`config.mk`:
```
export PLATFORM = ihp-sg13g2
export DESIGN_NAME = gpio_btn_reader
export DESIGN_NICKNAME = d
export VERILOG_FILES = /design/src/rtl/gpio_btn_reader.sv
export SDC_FILE = /design/constraint.sdc
export NUM_CORES = 1
export LEC_CHECK = 0
export BUFFER_PORTS_ARGS = -buffer_cell sg13g2_buf_2
export CAP_MARGIN = 20
export CORE_MARGIN = 20
export CORE_UTILIZATION = 50
export CTS_CLUSTER_SIZE = 8
export DETAILED_ROUTE_END_ITERATION = 6
export GPL_TIMING_DRIVEN = 0
export PLACE_DENSITY_LB_ADDON = 0.15
export SLEW_MARGIN = 10
export SYNTH_ARGS = -nofsm -noshare
export SYNTH_HDL_FRONTEND = slang
export SYNTH_SLANG_ARGS = --single-unit
```
`constraint.sdc`:
```
create_clock -name CLK -period 2.9 [get_ports CLK]
set_input_delay 0.145 -clock CLK [delete_from_list [all_inputs] [get_ports CLK]]
set_output_delay 0.145 -clock CLK [all_outputs]
set_load 0.01 [all_outputs]
```
`src/rtl/gpio_btn_reader.sv`:
```
// gpio_btn_reader: synchronises and debounces one raw pin into a clean level, rise/fall pulses and a press counter.
// Define LONG_PRESS_EN to build the long-hold pulse; otherwise long_press is tied low.
module gpio_btn_reader #(
    parameter int DEBOUNCE_CYCLES = 1000000,
    parameter int CNT_W           = 8,
    parameter int ACTIVE_LOW      = 1,
    parameter int LONG_CYCLES     = 50000000
) (
    input  logic             CLK,
    input  logic             RST,
    input  logic             GPIO_IN,
    input  logic             clr_cnt,
    output logic             level,
    output logic             rise,
    output logic             fall,
    output logic [CNT_W-1:0] press_cnt,
    output logic             long_press
);
    localparam int   DW    = DEBOUNCE_CYCLES > 1 ? $clog2(DEBOUNCE_CYCLES) : 1;
    localparam logic INACT = (ACTIVE_LOW != 0);

    if (DEBOUNCE_CYCLES < 1 || LONG_CYCLES < 2) begin : g_bad_param
        $error("gpio_btn_reader: DEBOUNCE_CYCLES must be >= 1 and LONG_CYCLES >= 2");
    end

    typedef enum logic [1:0] {IDLE_LO, WAIT_HI, IDLE_HI, WAIT_LO} state_t;

    state_t          state, nxt;
    logic            ff1, ff2, s, done, acc_hi, acc_lo;
    logic [DW-1:0]   dcnt, dcnt_nxt;

    assign s    = ff2 ^ INACT;
    assign done = dcnt == DW'(DEBOUNCE_CYCLES - 1);

    // sync FFs reset to the inactive pin value so no edge is seen right after reset
    always_ff @(posedge CLK) begin
        if (RST) begin
            ff1   <= INACT;
            ff2   <= INACT;
            state <= IDLE_LO;
            dcnt  <= '0;
        end else begin
            ff1   <= GPIO_IN;
            ff2   <= ff1;
            state <= nxt;
            dcnt  <= dcnt_nxt;
        end
    end

    always_comb begin
        nxt      = state;
        dcnt_nxt = dcnt;
        case (state)
            IDLE_LO: if (s) begin
                nxt      = WAIT_HI;
                dcnt_nxt = '0;
            end
            WAIT_HI: if (!s) nxt = IDLE_LO;
                     else if (done) nxt = IDLE_HI;
                     else dcnt_nxt = dcnt + 1'b1;
            IDLE_HI: if (!s) begin
                nxt      = WAIT_LO;
                dcnt_nxt = '0;
            end
            WAIT_LO: if (s) nxt = IDLE_HI;
                     else if (done) nxt = IDLE_LO;
                     else dcnt_nxt = dcnt + 1'b1;
            default: nxt = IDLE_LO;
        endcase
    end

    always_comb begin
        acc_hi = state == WAIT_HI && s && done;
        acc_lo = state == WAIT_LO && !s && done;
        level  = state == IDLE_HI || state == WAIT_LO;
    end

    always_ff @(posedge CLK) begin
        if (RST) begin
            rise      <= 1'b0;
            fall      <= 1'b0;
            press_cnt <= '0;
        end else begin
            rise      <= acc_hi;
            fall      <= acc_lo;
            press_cnt <= clr_cnt ? '0 : acc_hi ? press_cnt + 1'b1 : press_cnt;
        end
    end

`ifdef LONG_PRESS_EN
    localparam int HW = $clog2(LONG_CYCLES);

    logic [HW-1:0] hcnt;

    // saturating at LONG_CYCLES-1 makes the pulse one-shot until the next accepted rise
    always_ff @(posedge CLK) begin
        if (RST) begin
            hcnt       <= '0;
            long_press <= 1'b0;
        end else begin
            long_press <= state == IDLE_HI && hcnt == HW'(LONG_CYCLES - 2);
            if (acc_hi) hcnt <= '0;
            else if (state == IDLE_HI && hcnt != HW'(LONG_CYCLES - 1)) hcnt <= hcnt + 1'b1;
        end
    end
`else
    assign long_press = 1'b0;
`endif
endmodule

```
# Word-level counts from Yosys, hierarchy flattened

Index checks and enable logic that the tools add are counted.

Flip-flop bits (word level): 34
Latch bits: 0
Bits in writable memories: 0
ROM bits: 0
Input bits: 4
Output and inout bits: 12
Word-level logic and storage cells: 42
Memories: 0

Add/sub/neg operators: 2
Multipliers: 0
Div/mod/pow operators: 0
$lt $le $gt $ge: 0
Equal/unequal tests: 10
Shifts and indexed selects: 0
Multiplexer cells: 13
Bitwise operators: 1
Reduce and logical (&&, ||, !) cells: 9

Operators by type and width:

| operator                                                         | count |
|---|---|
| 20-bit two-way mux                                               | 5 |
| 20-bit one-hot mux with 4 select lines                           | 1 |
| 20-bit by 1-bit adder with 20-bit output (second input constant) | 1 |
| 20-bit == test (second input constant)                           | 1 |
| 2-bit two-way mux                                                | 6 |
| 8-bit by 1-bit adder with 8-bit output (second input constant)   | 1 |
| 2-bit inequality test (second input constant)                    | 4 |
| 2-bit one-hot mux with 4 select lines                            | 1 |
| 4-bit AND reduction                                              | 2 |
| 3-bit inequality test (second input constant)                    | 2 |
| 2-bit == test (second input constant)                            | 2 |
| 1-bit logical AND                                                | 4 |
| 2-bit by 1-bit == test with 1-bit output (second input constant) | 1 |
| 2-bit zero test                                                  | 1 |
| 2-bit OR reduction                                               | 1 |
| 1-bit logical OR                                                 | 1 |
| 1-bit NOT                                                        | 1 |

# Logic depth before layout (Yosys ltp)

Gate-level depths: netlist of run 1.

Depth after elaboration: 4
Depth in mapped cells: 7

# Worst setup path after synthesis of run 1

Ideal clock, no wire load.

Path type: flip-flop to flip-flop
Start: register dcnt[1]
End: register press_cnt[6]
Data arrival time: 1.144 ns
Data required time: 2.775 ns
Path slack: 1.631 ns
Stages on the path, launching flop included: 6
Buffers on the path: 0
Clock period less this slack: 1.269 ns
Cells stage by stage: dfrbpq_1 and4_2 nand4_1 nor4_2 nand4_1 a21oi_1

Cells in the longest elaborated chain, start to end: 2

Ends and longest elaborated chain:

| item                     | line | RTL |
|---|---|---|
| start: declaration       | 30   | `logic [DW-1:0] dcnt, dcnt_nxt;` |
| start signal: assignment | 46   | `dcnt <= dcnt_nxt;` |
| 20-bit == test           | 33   | `assign done = dcnt == DW'(DEBOUNCE_CYCLES - 1);` |
| 1-bit logical AND        | 73   | `acc_hi = state == WAIT_HI && s && done;` |
| end signal: assignment   | 86   | `press_cnt <= clr_cnt ? '0 : acc_hi ? press_cnt + 1'b1 : press_cnt;` |
| end: declaration         | 16   | `output logic [CNT_W-1:0] press_cnt,` |

Every way passes these cells.
A chain may end at the register's enable or synchronous reset.

# Worst setup path in the final report of run 1

Start: register dcnt[6]
End: register dcnt[3]

Cells in the longest elaborated chain, start to end: 4
Elaborated cells between the ends (all ways): 5
Those cells by class: eq/ne: 1; mux: 4

Ends and longest elaborated chain:

| item                                     | line |
|---|---|
| 20-bit == test *                         | 33 |
| 20-bit two-way mux *                     | n/a |
| 20-bit two-way mux (on tied branches)    | n/a |
| 20-bit one-hot mux with 4 select lines * | n/a |

Every way passes the cells marked *; elsewhere a longest branch is shown, timed or not. The select of a mux whose other input is x is not followed.

==> summary.md, run 1 <==
| Metric | Value |
|---|---|
| Status | finished, final reports clean |
| Resized cells post-CTS | 0 |
| Hold Fails Final Rpt | 0 |
| Die area | 14160 sq um |
| Share of cells above drive strength 1 | 12.15% |
| Pwr dens | 240.0 nW/um^2 |
| Net Switching | 0.0001259 W |
| Netlist Area Pre-Place | 3121 sq um |
| Setup crit start kind | flop |
| Fin crit period | 1.611 ns |
| Cts bufs inserted | 9 |
| Clock Latency Late Sink | 0.22 ns |
| Sw frac | 14.25% |
| Gr usage total | 5.144% |
| Sequential-to-total area share from yosys stat | 53.37% |
| First-pass GRT wire length | 8.092 mm |
| Commonest non-fill, non-tap cells in the layout | dfrbpq_1, tiehi, nor2_1 |
| Design area | 3680 sq um |
| Sequential share of power | 71.8% |
| Area Growth Syn to Fin | 17.91% |
| Largest net degree at the start of global routing | 9 |
| Worst-margin pin slew | 0.4249 ns |
| Starting density of the core | 52.44% |
| Total setup buffers inserted after CTS | 0 |
| Final setup fails | 0 |
| Post-synthesis area per instance | 17.24 sq um |
| Via count | 1404 |
| Post-synthesis simple-gate area fraction | 26.10% |
| Total core area | 5951 sq um |
| CTS tree | done |
| Kind of critical path | reg2reg |
| Max-fanout violation count | 0 |
| IO Pins | 16 |
| Main combinational cell family by area after synthesis | simple AND/OR/NAND/NOR gates |
| H-tree Lvls | 3 |
| Final core utilization | 61.83% |
| Vias per cell | 5.684 |
| Fin crit share | 55.56% |
| HPWL after DPL | 3.674 mm |
| TNS Setup | 0 ns |
| DP Worst Slack | 1.303 ns |
| WP buf/inv | 3 |
| Initial antenna violation count | 0 |
| DR iter-0 viols | 34 |
| Skew final | 0.004601 ns |
| WHS | 0.1031 ns |
| Post-synthesis compound-gate area fraction | 5.814% |
| Post-synthesis register bit count | 34 |
| Leak | 154.4 nW |
| Max Cap Viol | 0 |
| Number of distinct library cells after synthesis | 29 |
| I/O Buffers | 14 |
| Clock power share | 26.2% |
| YS warnings | 1 |
| Worst min path class | in2reg |
| DRC Markers | 0 |
| Mux cell area share after synthesis | 0.5814% |
| RSZ-0062 raised after global routing | false |
| Cell family with most CP delay | simple AND/OR/NAND/NOR gates |
| WL/cell | 19.32 um |
| Worst path slowest cell | nor3_1 |
| CP cell instances | nor4_1, nand4_1, buf_2, nor3_1, buf_2, buf_1, nor2_1, a221oi_1 |
| CP endpoint kind | flop |
| WL final | 4.773 mm |
| CTS Buffer Depth | 2 |
| Clock-pin slew on the worst setup and hold paths | 0.04 ns |
| CTS Sinks | 34 |
| Diodes inserted | 0 |
| Vias in the first global route | 1397 |
| Final WS setup | 1.289 ns |
| Post-DRT Antenna Nets | 0 |
| CTS root buffer | buf_4 |
| Post-DP Area | 3516 sq um |
| Req. time, crit path | 2.97 ns |
| Cell mode on critical path | buf_2 |
| Relative slew slack | 83.05% |
| Synth Instances | 181 |
| Crit-path max FO | 8 |
| Rows | 20 |
| Pins Over Slew Limit | 0 |
| Slowest cell delay on critical path | 0.24 ns |
| CP Data Arrival Time | 1.68 ns |
| Final GP Congestion | 0.4816 |
| Pint | 0.0007572 W |
| FMAX | 620.6 MHz |
| Worst vdd ir | 0.001759 V |
| Initial DRT Pass Iterations | 4 |
| Final nets | 247 |
| Cts hold-fix bufs | 0 |
| GR Overflow Total | 0 |
| XOR/XNOR Fraction of Synth Area | 9.767% |
| Die Y | 119.0 um |
| Tap cells | 0 |
| Die Wd | 119.0 um |
| Combinational power share | 2.0% |
## metal layers
layer   up-vias  track usage, %  wire [um]
Metal1      742               -          -
Metal2      605           14.33       2670
Metal3       57           7.112       1893
Metal4        0          0.1368        208
Metal5        -               0          0
## sequential cells by signal, indices dropped and copies added, names as in the netlist
register,cells
fall,1
dcnt,20
rise,1
ff1,1
ff2,1
state,2
press_cnt,8
## synth_stat cells
master | count | area (sq um)
dfrbpq_1 | 34 | 1666
nor2_1 | 26 | 188.7
nand4_1 | 13 | 141.5
inv_1 | 11 | 59.88
xnor2_1 | 11 | 159.7
xor2_1 | 10 | 145.2
o21ai_1 | 9 | 81.65
a21oi_1 | 8 | 72.58
nand2_1 | 7 | 50.80
nand3_1 | 7 | 63.50
buf_1 | 6 | 43.55
nor4_1 | 5 | 54.43
and2_1 | 4 | 36.29
nor3_1 | 4 | 36.29
or3_1 | 4 | 50.80
and4_1 | 3 | 43.55
or2_1 | 3 | 27.22
and3_1 | 2 | 25.40
buf_2 | 2 | 18.14
nor2b_1 | 2 | 18.14
or3_2 | 2 | 29.03
a21o_1 | 1 | 12.70
a221oi_1 | 1 | 14.52
and4_2 | 1 | 16.33
mux2_1 | 1 | 18.14
nor4_2 | 1 | 21.77
or2_2 | 1 | 10.89
tiehi | 1 | 7.258
tielo | 1 | 7.258
## metrics by stage
step / total power (W) / instances
CTS: 0.0008904 / 247
detailed placement: 0.0006587 / 232
global placement: 0.0006571 / 228
global route: 0.0009133 / 247
floorplan: 0.0006530 / 214
finish: 0.0008832 / 247
## worst paths after layout
kind	start	to	slack, ns	depth (start not counted)
worst max-delay path	dcnt[6]	dcnt[3]	1.29	8
worst min-delay path	GPIO_IN	ff1	0.10	2
worst max register to register	dcnt[6]	dcnt[3]	1.29	8
worst min register to register	ff1	ff2	0.29	1
## logic make-up (layout without fill, tap and decap cells)
group / Yosys count / in the layout
other: 2 / 35
AOI/OAI and AO/OA: 19 / 19
DFF: 34 / 34
buffers and inverters: 19 / 52
and+or+nand+nor: 85 / 85
xor gates and xnor gates: 21 / 21
muxes: 1 / 1
## power groups by stage
stage	logic (W)	registers [W]	clock network, W
6_report	0.0000176	0.000635	0.000231
4_1_cts	0.0000168	0.000634	0.000239
5_1_grt	0.0000204	0.000634	0.000259
3_3_place_gp	0.0000152	0.000642	0
3_5_place_dp	0.0000167	0.000642	0
2_1_floorplan	0.0000114	0.000642	0
## area by class of cell
type	instances	area, sq um
multi-input cells	126	1319
flip-flops and latches	34	1666
fillers	318	2272
repair buffers	18	156.0
tie cells	35	254.0
clock buffers	9	130.6
plain buffers	8	61.69
inverters	11	59.88
clock inverters	6	32.66
Note: power is estimated with default switching activity, not from simulation.
==> run 2: changes to the inputs <==
clock period = 1.45 ns   (was 2.9 ns; I/O delays follow)
==> summary.md, run 2 (synthesis gave the netlist of run 1 again) <==
| Metric | Value |
|---|---|
| Sw frac | 14.47% |
| Combinational power share | 2.1% |
| Pint | 0.001516 W |
| Worst path slowest cell | dfrbpq_2 |
| Leak | 151.1 nW |
| Initial antenna violation count | 0 |
| Relative slew slack | 89.45% |
| Die area | 14160 sq um |
| Final nets | 250 |
| Diodes inserted | 0 |
| Worst min path class | in2reg |
| WL final | 4.972 mm |
| Via count | 1414 |
| Die Y | 119.0 um |
| Fin crit period | 1.361 ns |
| Initial DRT Pass Iterations | 4 |
| Commonest non-fill, non-tap cells in the layout | tiehi, dfrbpq_1, nor2_1 |
| Worst vdd ir | 0.004340 V |
| Share of cells above drive strength 1 | 16.00% |
| Area Growth Syn to Fin | 20.00% |
| Status | finished, final reports clean |
| Setup crit start kind | flop |
| Skew final | 0.005262 ns |
| CP endpoint kind | flop |
| Final setup fails | 0 |
| Final GP Congestion | 0.4816 |
| FMAX | 734.5 MHz |
| Max reg flops | 20 |
| CTS root buffer | buf_4 |
| Net Switching | 0.0002565 W |
| RSZ-0062 raised after global routing | false |
| WP buf/inv | 3 |
| Total core area | 5951 sq um |
| CP cell instances | nor4_1, nand4_1, buf_4, nor3_2, buf_2, buf_2, nor2_1, a221oi_1 |
| Clock Latency Late Sink | 0.22 ns |
| WHS | 0.02931 ns |
| Cell mode on critical path | buf_2 |
| Max-fanout violation count | 0 |
| Rows | 20 |
| Worst-margin pin slew | 0.2645 ns |
| Largest net degree at the start of global routing | 9 |
| Slowest cell delay on critical path | 0.21 ns |
| Vias in the first global route | 1406 |
| CTS tree | done |
| Sequential share of power | 71.7% |
| HPWL after DPL | 3.674 mm |
| WL/cell | 19.89 um |
| CTS Buffer Depth | 2 |
| GR Overflow Total | 0 |
| CP Data Arrival Time | 1.43 ns |
| Post-DRT Antenna Nets | 0 |
| Fill cell count | 315 |
| Pwr dens | 473.3 nW/um^2 |
| DR iter-0 viols | 53 |
| Tap cells | 0 |
| Pins Over Slew Limit | 0 |
| I/O Buffers | 14 |
| Fin crit share | 93.89% |
| IO Pins | 16 |
| CTS Sinks | 34 |
| Cts bufs inserted | 9 |
| Top Registers | dcnt: 20 flops, press_cnt: 8 flops, state: 2 flops |
| Hold Fails Final Rpt | 0 |
| Cts hold-fix bufs | 0 |
| DRC Markers | 0 |
| H-tree Lvls | 3 |
| Clock power share | 26.3% |
| Vias per cell | 5.656 |
| Final core utilization | 62.93% |
| Starting density of the core | 52.44% |
| Most flop-heavy register | dcnt |
| First-pass GRT wire length | 8.164 mm |
| Max Cap Viol | 0 |
| Crit-path max FO | 8 |
| Die Wd | 119.0 um |
| Kind of critical path | reg2reg |
| Req. time, crit path | 1.52 ns |
| Commonest non-fill, non-tap cell in the layout | tiehi |
| Gr usage total | 5.195% |
| Clock-pin slew on the worst setup and hold paths | 0.04 ns |
| Cell family with most CP delay | simple AND/OR/NAND/NOR gates |
## run 2: layout make-up
cell class	instances	area, sq um	share of cell area (%)
tie cells	35	254.0	6.783
clock inverters	6	32.66	0.8721
flip-flops and latches	34	1673	44.67
repair buffers	22	194.1	5.184
multi-input cells	126	1339	35.76
clock buffers	9	130.6	3.488
inverters	11	59.88	1.599
plain buffers	7	61.69	1.647
## run 2: timing repair
item | 4_1_cts | 5_1_grt
gates resized for setup | 3 | 9
pin swaps | 2 | 4
setup endpoints to repair | 15 | 14
setup buffers | 2 | 2
## run 2: power groups by stage
stage / Sequential [W] / Combinational [W] / Clock, W
after floorplan: 0.00128 / 0.0000227 / 0
final: 0.00127 / 0.0000364 / 0.000466
after global placement: 0.00128 / 0.0000304 / 0
after CTS: 0.00127 / 0.0000341 / 0.000479
after global routing: 0.00127 / 0.0000420 / 0.000518
after detailed placement: 0.00128 / 0.0000334 / 0
## run 2: final timing paths
kind | endpoint | startpoint | cells past startpoint | slack (ns)
setup / recovery | dcnt[3] | dcnt[6] | 8 | 0.09
hold / removal | ff1 | GPIO_IN | 2 | 0.03
setup reg to reg | dcnt[3] | dcnt[6] | 8 | 0.09
hold reg to reg | ff2 | ff1 | 1 | 0.29
## run 2: per-stage QoR
step	power (W)	area [sq um]	worst slack [ns]	setup TNS, ns	instances
CTS	0.001781	3705	-0.004123	-0.004123	249
finish	0.001772	3745	0.08853	0	250
global route	0.001829	3745	0.005504	0	250
global placement	0.001314	3487	-0.001213	-0.001213	228
detailed placement	0.001317	3516	-0.1474	-0.8381	232
floorplan	0.001306	3360	0.1806	0	214
## run 2: layer usage
| layer | global-route usage (%) | wire [um] | vias up |
|---|---|---|---|
| Metal5 | 0 | 0 | - |
| Metal4 | 0.1368 | 252 | 0 |
| Metal3 | 7.264 | 1968 | 45 |
| Metal2 | 14.36 | 2752 | 624 |
| Metal1 | - | - | 745 |
